## config.mk

```make
export PLATFORM = asap7
export DESIGN_NAME = key_edit_ctrl
export DESIGN_NICKNAME = d
export VERILOG_FILES = /design/src/rtl/key_pkg.sv /design/src/rtl/ms_timer.sv /design/src/rtl/key_edit_ctrl.sv
export SDC_FILE = /design/constraint.sdc
export NUM_CORES = 1
export LEC_CHECK = 0
export BUFFER_PORTS_ARGS = -buffer_cell BUFx2_ASAP7_75t_R
export CAP_MARGIN = 10
export CORE_MARGIN = 1
export CORE_UTILIZATION = 54
export CORNER = TC
export DETAILED_ROUTE_END_ITERATION = 6
export PLACE_DENSITY = 0.84
export SETUP_SLACK_MARGIN = 30.0
export SYNTH_ARGS = -nofsm -noshare
export SYNTH_HDL_FRONTEND = slang
export SYNTH_SLANG_ARGS = --single-unit
```

## constraint.sdc

```tcl
# times in ps, capacitances in fF
create_clock -name clk -period 340 [get_ports clk]
set_input_delay 0 -clock clk [delete_from_list [all_inputs] [get_ports clk]]
set_output_delay 0 -clock clk [all_outputs]
set_load 2 [all_outputs]
```

## src/rtl/key_pkg.sv

```systemverilog
// Shared types and helpers for the single-button BCD value editor.
package key_pkg;

    typedef enum logic {
        IDLE = 1'b0,
        EDIT = 1'b1
    } edit_state_t;

    typedef logic [3:0] bcd_t;

    function automatic int ms_to_cycles(input int ms, input int hz);
        return ms * (hz / 1000);
    endfunction

    // One BCD digit step; anything at or above 9 folds back to 0.
    function automatic bcd_t bcd_inc(input bcd_t d);
        bcd_t r;
        if (d >= 4'd9) begin
            r = 4'd0;
        end else begin
            r = d + 4'd1;
        end
        return r;
    endfunction

endpackage

```

## src/rtl/ms_timer.sv

```systemverilog
// Restartable terminal-count timer: done pulses in the cycle the count sits at
// TERM-1 while enabled, and the count returns to zero on that same edge.
module ms_timer #(
    parameter int TERM = 4
) (
    input  logic clk,
    input  logic rst_n,
    input  logic clr,
    input  logic en,
    output logic done
);

    localparam int W = (TERM > 1) ? $clog2(TERM) : 1;

    logic [W-1:0] cnt_q;
    logic [W-1:0] cnt_d;

    // Terminal detect; a clear in the same cycle suppresses the pulse.
    always_comb begin
        done = en && !clr && (cnt_q == W'(TERM - 1));
    end

    // Next count: clear wins, then wrap at terminal, otherwise count while enabled.
    always_comb begin
        cnt_d = cnt_q;
        if (clr) begin
            cnt_d = '0;
        end else if (en) begin
            if (done) begin
                cnt_d = '0;
            end else begin
                cnt_d = cnt_q + 1'b1;
            end
        end else begin
            cnt_d = cnt_q;
        end
    end

    // Count register with synchronous active-low reset.
    always_ff @(posedge clk) begin
        if (!rst_n) begin
            cnt_q <= '0;
        end else begin
            cnt_q <= cnt_d;
        end
    end

endmodule

```

## src/rtl/key_edit_ctrl.sv

```systemverilog
// Single-button BCD editor: long press enters/advances/commits, short press
// increments the selected digit, inactivity aborts the edit.
module key_edit_ctrl
    import key_pkg::*;
#(
    parameter int                  IN_C_HZ    = 50_000_000,
    parameter int                  DIGITS     = 4,
    parameter int                  BLINK_MS   = 250,
    parameter int                  TIMEOUT_MS = 10_000,
    parameter logic [4*DIGITS-1:0] INIT_VALUE = '0
) (
    input  logic                clk,
    input  logic                rst_n,
    input  logic                key_short,
    input  logic                key_long,
    output logic [4*DIGITS-1:0] value_bcd,
    output logic [4*DIGITS-1:0] disp_bcd,
    output logic [DIGITS-1:0]   digit_blank,
    output logic                edit_active,
    output logic                commit,
    output logic                abort
);

    localparam int SEL_W       = (DIGITS > 1) ? $clog2(DIGITS) : 1;
    localparam int BLINK_CYC   = ms_to_cycles(BLINK_MS, IN_C_HZ);
    localparam int TIMEOUT_CYC = ms_to_cycles(TIMEOUT_MS, IN_C_HZ);

    edit_state_t         state_q,  state_d;
    logic [4*DIGITS-1:0] value_q,  value_d;
    logic [4*DIGITS-1:0] shadow_q, shadow_d;
    logic [SEL_W-1:0]    sel_q,    sel_d;
    logic                phase_q,  phase_d;
    logic                commit_q, commit_d;
    logic                abort_q,  abort_d;
    logic [4*DIGITS-1:0] disp_q,   disp_d;
    logic [DIGITS-1:0]   blank_q,  blank_d;
    logic                edit_q,   edit_d;

    logic key_any_s;
    logic tmr_clr_s;
    logic tmr_en_s;
    logic blink_done_s;
    logic to_done_s;

    // Both timers sit cleared in IDLE and restart on any key pulse while editing.
    always_comb begin
        key_any_s = key_short | key_long;
        tmr_clr_s = (state_q == IDLE) | key_any_s;
        tmr_en_s  = (state_q == EDIT);
    end

    ms_timer #(.TERM(BLINK_CYC)) u_blink_tmr (
        .clk   (clk),
        .rst_n (rst_n),
        .clr   (tmr_clr_s),
        .en    (tmr_en_s),
        .done  (blink_done_s)
    );

    ms_timer #(.TERM(TIMEOUT_CYC)) u_timeout_tmr (
        .clk   (clk),
        .rst_n (rst_n),
        .clr   (tmr_clr_s),
        .en    (tmr_en_s),
        .done  (to_done_s)
    );

    // Edit FSM: key_long beats key_short, and any key beats the timeout.
    always_comb begin
        state_d  = state_q;
        value_d  = value_q;
        shadow_d = shadow_q;
        sel_d    = sel_q;
        phase_d  = phase_q;
        commit_d = 1'b0;
        abort_d  = 1'b0;
        case (state_q)
            IDLE: begin
                if (key_long) begin
                    state_d  = EDIT;
                    shadow_d = value_q;
                    sel_d    = '0;
                    phase_d  = 1'b1;
                end else begin
                    state_d  = IDLE;
                end
            end
            EDIT: begin
                if (key_long) begin
                    phase_d = 1'b1;
                    if (sel_q == SEL_W'(DIGITS - 1)) begin
                        value_d  = shadow_q;
                        commit_d = 1'b1;
                        state_d  = IDLE;
                        sel_d    = '0;
                    end else begin
                        sel_d = sel_q + 1'b1;
                    end
                end else if (key_short) begin
                    phase_d = 1'b1;
                    for (int i = 0; i < DIGITS; i++) begin
                        if (SEL_W'(i) == sel_q) begin
                            shadow_d[i*4 +: 4] = bcd_inc(shadow_q[i*4 +: 4]);
                        end else begin
                            shadow_d[i*4 +: 4] = shadow_q[i*4 +: 4];
                        end
                    end
                end else if (to_done_s) begin
                    state_d = IDLE;
                    abort_d = 1'b1;
                    sel_d   = '0;
                    phase_d = 1'b1;
                end else if (blink_done_s) begin
                    phase_d = ~phase_q;
                end else begin
                    phase_d = phase_q;
                end
            end
            default: begin
                state_d = IDLE;
                sel_d   = '0;
                phase_d = 1'b1;
            end
        endcase
    end

    // Display-side outputs are computed from next state so they register in step.
    always_comb begin
        edit_d = (state_d == EDIT);
        if (edit_d) begin
            disp_d = shadow_d;
        end else begin
            disp_d = value_d;
        end
        for (int i = 0; i < DIGITS; i++) begin
            blank_d[i] = edit_d && (SEL_W'(i) == sel_d) && !phase_d;
        end
    end

    // State and output registers with synchronous active-low reset.
    always_ff @(posedge clk) begin
        if (!rst_n) begin
            state_q  <= IDLE;
            value_q  <= INIT_VALUE;
            shadow_q <= INIT_VALUE;
            sel_q    <= '0;
            phase_q  <= 1'b1;
            commit_q <= 1'b0;
            abort_q  <= 1'b0;
            disp_q   <= INIT_VALUE;
            blank_q  <= '0;
            edit_q   <= 1'b0;
        end else begin
            state_q  <= state_d;
            value_q  <= value_d;
            shadow_q <= shadow_d;
            sel_q    <= sel_d;
            phase_q  <= phase_d;
            commit_q <= commit_d;
            abort_q  <= abort_d;
            disp_q   <= disp_d;
            blank_q  <= blank_d;
            edit_q   <= edit_d;
        end
    end

    assign value_bcd   = value_q;
    assign disp_bcd    = disp_q;
    assign digit_blank = blank_q;
    assign edit_active = edit_q;
    assign commit      = commit_q;
    assign abort       = abort_q;

endmodule

```

==> metrics.md, run 1 <==
| Metric | Value |
|---|---|
| Type of destination of the critical path | register |
| Final critical delay including setup and external delays | between 300 and 400 ps |
| Via count of the first global-routing pass | 5074 |
| Relative slew margins | 0.6711 |
| Maximum fanout count along the critical path | 5 |
| Number of storage elements in the synthesis netlist | 111 |
| Fraction of layout cells with a size suffix above 1 | 0.3621 |
| Post-Route Hold Slack | 10.09 ps |
| Overall power | slightly below 0.7 mW |
| Clock latency reported for the late side of the worst-skew pair | ~66 ps |
| Worst R2R Path Depth | 6 |
| Cell variety after synth | 30 |
| Sequential-to-total area share from yosys stat | 0.4209 |
| Count of mapped cells out of synthesis | around 600 |
| DRC violation total after the first TritonRoute iteration | 133 |
| Drt total wl | between 1000 and 1500 µm |
| Avg Vias per Cell | 7.090 |
| Status | finished, final reports clean |
| Power share of the sequential group | 0.583 |
| HPWL Detailed | 962.5 µm |
| Clock Skews | roughly 4.2 ps |
| Compound-gate portion of the synthesized area | 0.1341 |
| Ant diodes | 0 |
| RSZ-0062 raised after global routing | yes |
| Horizontal die dimension | 13.93 µm |
| Count leader, synth | DFFHQNx1 |
| Flop-to-flop setup slack | 10 ps |
| Initial Util | 0.5575 |
| Power dissipated by switching net loads | 0.1595 mW |
| Type of the worst setup path | reg2reg |
| CTS tree | built |
| Std cell rows | 43 |
| Floorplan die height | approximately 14 µm |
| CTS clk-pin slew, worst paths | between 20 and 30 ps |
| Period utilisation layout | 0.9707 |
| Final cell count without fillers | 757 |
| Cell area after synthesis | roughly 77 µm² |
| Most numerous cell types in the synthesized netlist | DFFHQNx1 (111), NAND2x1 (78), INVx1 (62), AND3x1 (50), BUFx2 (44) |
| Total number of vias | 5367 |
| Path type of the worst min-delay path | in2reg |
| Detailed-router iteration count before antenna repair | 4 |
| Number of pins exceeding their max-slew limit in the final report | 0 |
| Share of Yosys cell area claimed by the top area cell type | 0.4209 |
| Final net count | 671 |
| Overall overflow remaining after global route | 0 |
| Total global-route track usage | 0.08627 |
| Total count of hold-check failures in the final report | 0 |
| Sink Count | 111 |
| Post-synth top area cell | DFFHQNx1 |
| Clk Tree Root Cell | BUFx4 |
| Wire length of the first global-routing pass | 2246 µm |
| Parity-gate share of the synthesized area counting xor and xnor cells | 0.03356 |
| Maximum number of pins on one net before global-route repair | 37 |
| Transition time of the tightest slew-check pin | 105.2 ps |
| Endpoints failing setup | 0 |
| Top post-synthesis cells by area | DFFHQNx1 (42%), NAND2x1 (8.9%), AND3x1 (5.7%), OA211x2 (4.2%), BUFx2 (4.2%) |
| Worst Setup Start Kind | register |
| Fraction of the mapped netlist area in simple logic gates | 0.3314 |
| Avg Synthesized Cell Area | 0.1275 µm² |
| Clock buffer depth | 2 |
| Fraction of registers with async set/reset | 0 |
| Arrival time at the worst endpoint | ~380 ps |
| Last weighted congestion value of the routability-driven placer | just under 0.6 |
| Proportion of total power due to net switching | 0.2319 |
| Dominant combinational cell family by area after synthesis | simple AND/OR/NAND/NOR gates |
| Post-Syn Nets | 607 |
| Worst hold path cell count | 5 |
| Number of port buffers | 42 |
| I/O Pins | 43 |
| Htree depth | 3 |
| Internal power summed over all cells | 0.5284 mW |
| Growth of design area from synthesis to finish | 12.02% |
| Ratio of total power to cell area | 7987 mW/mm² |
| Required time of the critical path | about 400 ps |
| DRC viols | 0 |
| Arithmetic-cell share of the synthesized area counting full adders, half adders and majority gates | 0 |
| Dpl cells | 722 |
| Relative contribution of the clock network to total power | 0.325 |
| Most used flip-flop cell after synthesis | DFFHQNx1 |
| Total Die Area | between 150 and 200 µm² |
| Placeable core area | around 140 µm² |
| Post-layout utilization of the core | 0.6245 |
| Ys Warns | 1 |
| Maximum resistive drop on vdd | approximately 3500 µV |
| Maximum clock frequency | approximately 3000 MHz |
| Comb power frac | 0.092 |
| TritonCTS Buffers | 9 |
| Routed length per placed instance | 1.775 µm |
| Antenna Nets Post-Route | 0 |
| Total leakage power | 84.49 nW |
| Max-capacitance violation count | 0 |
[cell families (layout without fill, tap and decap cells)]
| logic type | count (synthesis) | in the layout |
|---|---|---|
| XOR/XNOR | 16 | 16 |
| flip-flops | 111 | 111 |
| buffers and inverters | 108 | 176 |
| AND/OR/NAND/NOR | 279 | 279 |
| AO/OA/AOI/OAI | 89 | 89 |
[power groups by stage]
stage | Combinational (mW) | Sequential, mW | Clock, mW
4_1_cts | 0.0633 | 0.401 | 0.226
6_report | 0.0634 | 0.401 | 0.224
5_1_grt | 0.0661 | 0.401 | 0.236
2_1_floorplan | 0.0534 | 0.414 | 0
3_3_place_gp | 0.0609 | 0.418 | 0
3_5_place_dp | 0.0619 | 0.418 | 0
[sequential cells by signal, indices dropped and copies added, names as in the netlist]
register	count
u_timeout_tmr.cnt_q	29
edit_active	1
sel_q	2
phase_q	1
disp_bcd	16
abort	1
digit_blank	4
shadow_q	16
u_blink_tmr.cnt_q	24
value_bcd	16
commit	1
[metrics by stage]
step | instance area, µm² | TNS [ps] | setup WS (ps)
finish | 86.14 | 0 | 9.950
global route | 86.14 | 0 | 1.025
CTS | 85.44 | 0 | 8.608
detailed placement | 82.38 | 0 | 0.9764
global placement | 82.38 | 0 | 2.741
floorplan | 76.92 | -87.03 | -22.05
[worst paths after layout]
check	start	endpoint
setup / recovery	u_timeout_tmr.cnt_q[1]	u_timeout_tmr.cnt_q[19]
hold / removal	key_short	phase_q
setup reg to reg	u_timeout_tmr.cnt_q[1]	u_timeout_tmr.cnt_q[19]
hold reg to reg	u_blink_tmr.cnt_q[17]	u_blink_tmr.cnt_q[17]
[metal layers]
metal,GRT usage,vias to the layer above,wire length [µm]
M7,0,-,0
M6,0,0,0
M5,0.02526,0,29
M4,0.02380,31,124
M3,0.1807,281,691
M2,0.1887,2886,499
M1,-,2169,-
[worst max-delay path: stages (launching register included)]
cell      delay (ps)
DFFHQNx1          66
OR5x1             54
OR4x1             44
OR4x1             44
OR4x1             51
XOR2x2            42
AND2x4            18
[cell type report]
type	instances	area [µm²]
sequential	111	32.37
multi-input combinational	384	38.45
fill	665	51.79
tap	86	2.508
timing repair buffer	99	8.165
clock inverter	1	0.07290
inverter	62	2.712
clock buffer	14	1.866
[placed cells by master, fill, tap and decap left out, types with 2 or more instances in the layout]
| cell | n |
|---|---|
| DFFHQNx1 | 111 |
| OA211x2 | 28 |
| OR4x1 | 23 |
| OA21x2 | 9 |
| NOR2x1 | 8 |
| OR2x2 | 26 |
| BUFx4 | 9 |
| BUFx3 | 50 |
| BUFx6f | 3 |
| AO32x1 | 6 |
| AND4x1 | 9 |
| OR3x1 | 35 |
| BUFx2 | 47 |
| AND2x4 | 2 |
| AND2x2 | 31 |
| XOR2x2 | 5 |
| OA22x2 | 16 |
| OR5x1 | 11 |
| NAND2x1 | 78 |
| INVx1 | 62 |
| AND3x1 | 50 |
| OAI21x1 | 13 |
| XNOR2x2 | 10 |
| AO21x1 | 15 |
| AND5x1 | 2 |
| BUFx4f | 2 |
[what timing repair did]
action	4_1_cts	5_1_grt
endpoints found under the setup margin	36	41
endpoints found under the hold margin	3	0
gates cloned	0	0
resized for setup	5	0
setup buffers	8	8
pin swaps	12	14
hold buffers	4	0
Power figures use the tool's default switching activity.
==> run 2: changes to the inputs <==
==> constraint.sdc (replaced) <==
# times in ps, capacitances in fF
create_clock -name clk -period 340 [get_ports clk]
set_input_delay 34 -clock clk [delete_from_list [all_inputs] [get_ports clk]]
set_output_delay 34 -clock clk [all_outputs]
set_load 2 [all_outputs]
==> run 2 against run 1 <==
Net effect: global-route usage up 0.20 points; count of clock-buffer cells in the layout unchanged; largest cell class unchanged; fmax up 0.50%; non-clock buffer count up 12; via count up 1.3%; largest power group unchanged; cell area up 1.5%; first-iteration DRC count down 42%; critical path type unchanged; highest routed layer unchanged; combinational power up 6.3%; total power down 3.9%.
==> metrics.md, run 2 (synthesis gave the netlist of run 1 again) <==
| Metric | Value |
|---|---|
| Maximum clock frequency | 3045 MHz (+0.50%) |
| DRC violation total after the first TritonRoute iteration | 77 (-42%) |
| Endpoints failing setup | 0 (unchanged) |
| Global-route track usage on M3 | 0.1813 (+0.0006300) |
| Period utilisation layout | 0.9659 (-0.004813) |
| Global routing usage on M4 | 0.02811 (+0.004309) |
| Hold-fix buffers at CTS | 0 (-4) |
| Largest stage delay on the critical path | 66 ps (about the same) |
| Worst path top cell family by delay | simple AND/OR/NAND/NOR gates |
| Multi-input gate area in the final layout | 38.68 µm² (+0.61%) |
| Ratio of total power to cell area | 7565 mW/mm² (-5.3%) |
| Clock buffer depth | 2 (unchanged) |
| Horizontal die dimension | 13.93 µm (unchanged) |
| Ant diodes | 0 (unchanged) |
| Crit Reg-Reg Startpoint | u_timeout_tmr.cnt_q[1] |
| Fraction of layout cells with a size suffix above 1 | 0.3768 (+0.01469) |
| Placeable core area | 137.9 µm² (unchanged) |
| Detailed-router iteration count before antenna repair | 5 (+1) |
| Largest regs | u_timeout_tmr.cnt_q x29, u_blink_tmr.cnt_q x24 |
| Register with the highest flop count | u_timeout_tmr.cnt_q |
| Drt total wl | 1373 µm (+2.2%) |
| RSZ-0062 raised after global routing | yes |
| Clk Tree Root Cell | BUFx4 |
| Last weighted congestion value of the routability-driven placer | 0.5819 (-0.85%) |
| Std cell rows | 43 (unchanged) |
| Slowest library cell on the worst path | DFFHQNx1 |
| Final critical delay including setup and external delays | 328.4 ps (-1.636 ps) |
| Placed Instance Area | 82.61 µm² (+0.28%) |
| Arrival time at the worst endpoint | 385 ps (about the same) |
| Status | finished, final reports clean |
| Launch instance of the worst min-delay path | rst_n |
| HPWL Detailed | 973.8 µm (+1.2%) |
| Total Die Area | 194.1 µm² (unchanged) |
| Final net count | 683 (+1.8%) |
| Grt M2 use | 0.1922 (+0.003488) |
| Required time of the critical path | 396 ps (about the same) |
| Path type of the worst min-delay path | in2reg |
| Overall overflow remaining after global route | 0 (unchanged) |
| Maximum resistive drop on vdd | 3285 µV (-7.4%) |
| Number of pins exceeding their max-slew limit in the final report | 0 (unchanged) |
| Flip-flop and latch area | 32.37 µm² (unchanged) |
| Sink Count | 111 (unchanged) |
| Maximum fanout count along the critical path | 4 (-1) |
| Floorplan die height | 13.93 µm (unchanged) |
| Most used cell along the critical path | OR4x1 |
| Fin area | 87.44 µm² (+1.5%) |
| Maximum number of pins on one net before global-route repair | 37 (unchanged) |
| Routed length per placed instance | 1.788 µm (+0.69%) |
| Avg Vias per Cell | 7.078 (-0.17%) |
| Total count of hold-check failures in the final report | 0 (unchanged) |
| Number of port buffers | 42 (unchanged) |
| DRC viols | 0 (unchanged) |
| Clock latency reported for the late side of the worst-skew pair | 68 ps (about the same) |
| Max FFs per register | 29 (unchanged) |
| Total leakage power | 87.16 nW (+3.2%) |
| Chain of cells forming the critical path | OR5x1 -> OR4x1 -> OR4x1 -> OR4x1 -> XOR2x2 -> AND2x4 |
| Top library cells by usage in the layout, fill and taps aside | DFFHQNx1 (111), NAND2x1 (76), INVx1 (62) |
| Max-capacitance violation count | 0 (unchanged) |
| Transition time of the tightest slew-check pin | 76.98 ps (-28.26 ps) |
| Count of buffering cells on the critical path with inverters included | 0 (unchanged) |
| Total number of vias | 5436 (+1.3%) |
| Initial Util | 0.5575 (unchanged) |
| Total global-route track usage | 0.08829 (+0.002017) |
| Setup_tns | 0 ps (unchanged) |
| TritonCTS Buffers | 9 (unchanged) |
| Growth of design area from synthesis to finish | 13.71% |
| I/O Pins | 43 (unchanged) |
| CTS clk-pin slew, worst paths | 30 ps (about the same) |
| Critical Path Start | u_timeout_tmr.cnt_q[1] |
| Relative slew margins | 0.7594 (+0.08832) |
| Type of destination of the critical path | register |
| Critical path depth | 6 (unchanged) |
| Worst Setup Start Kind | register |
| Wire length of the first global-routing pass | 2252 µm (+0.27%) |
| Worst hold path cell count | 3 (-2) |
| # fillers | 665 (unchanged) |
| Clock Skews | 4.988 ps (+0.8268 ps) |
| Antenna Nets Post-Route | 0 (unchanged) |
| Htree depth | 3 (unchanged) |
| Leading cell type in the layout, fill and taps excluded | DFFHQNx1 |
| Type of the worst setup path | reg2reg |
| Worst R2R Path Depth | 6 (unchanged) |
| Busiest layer in global routing | M2 |
| CTS tree | built |
| Via count of the first global-routing pass | 5019 (-1.1%) |
## run 2: changes by cell type in the layout (fill, tap and decap cells not counted)
cell	previous run	this run
BUFx2	47	45
NAND2x2	0	2
BUFx24	1	0
BUFx12f	0	1
INVx3	1	0
BUFx6f	3	7
AND3x4	0	1
AND3x1	50	49
BUFx3	50	60
NAND2x1	78	76
## run 2: layer usage
layer	share of wire	vias to the layer above	routed length [µm]
M7	0	-	0
M6	0	0	0
M5	0.023	0	31
M4	0.11	38	148
M3	0.50	308	691
M2	0.36	2898	501
M1	-	2192	-
## run 2: final timing paths
kind	endpoint	slack, ps
hold reg to reg	u_timeout_tmr.cnt_q[26]	68
setup / recovery	u_timeout_tmr.cnt_q[19]	12
setup reg to reg	u_timeout_tmr.cnt_q[19]	12
hold / removal	u_blink_tmr.cnt_q[0]	3
## run 2: cell type report
cell class,instances,area share
multi-input cells,384,0.4424
flip-flops and latches,111,0.3702
repair buffers,111,0.1106
inverters,62,0.03102
well taps,86,0.02868
clock buffers,14,0.01718
## run 2: where the power goes
group	leakage, nW	internal [mW]	switching, mW
combinational	60.9	0.0344	0.0329
sequential	24.5	0.393	0.00785
clock	1.79	0.0768	0.116
## run 2: worst register-to-register path, stage by stage (launching register included)
cell and delay [ps]:
DFFHQNx1 66, OR5x1 55, OR4x1 43, OR4x1 44, OR4x1 49, XOR2x2 42
AND2x4 18
## run 2: timing repair
action,in CTS,in global routing
setup buffers,18,8
pin swaps,19,20
setup endpoints to repair,44,42
resized for setup,18,4
cloned,2,0
## run 2: metrics by stage
| step | setup slack [ps] | util | power (mW) | instances | hold WS [ps] |
|---|---|---|---|---|---|
| after detailed placement | -2.236 | 0.5989 | 0.4799 | 726 | 68.55 |
| after floorplan | -22.05 | - | 0.4678 | 603 | 56.51 |
| after CTS | 14.45 | 0.6276 | 0.6619 | 760 | 1.728 |
| after global routing | 4.936 | 0.6339 | 0.6770 | 768 | 0.6928 |
| final | 11.59 | 0.6339 | 0.6614 | 768 | 3.285 |
| after global placement | 2.974 | 0.5989 | 0.4788 | 726 | 66.90 |
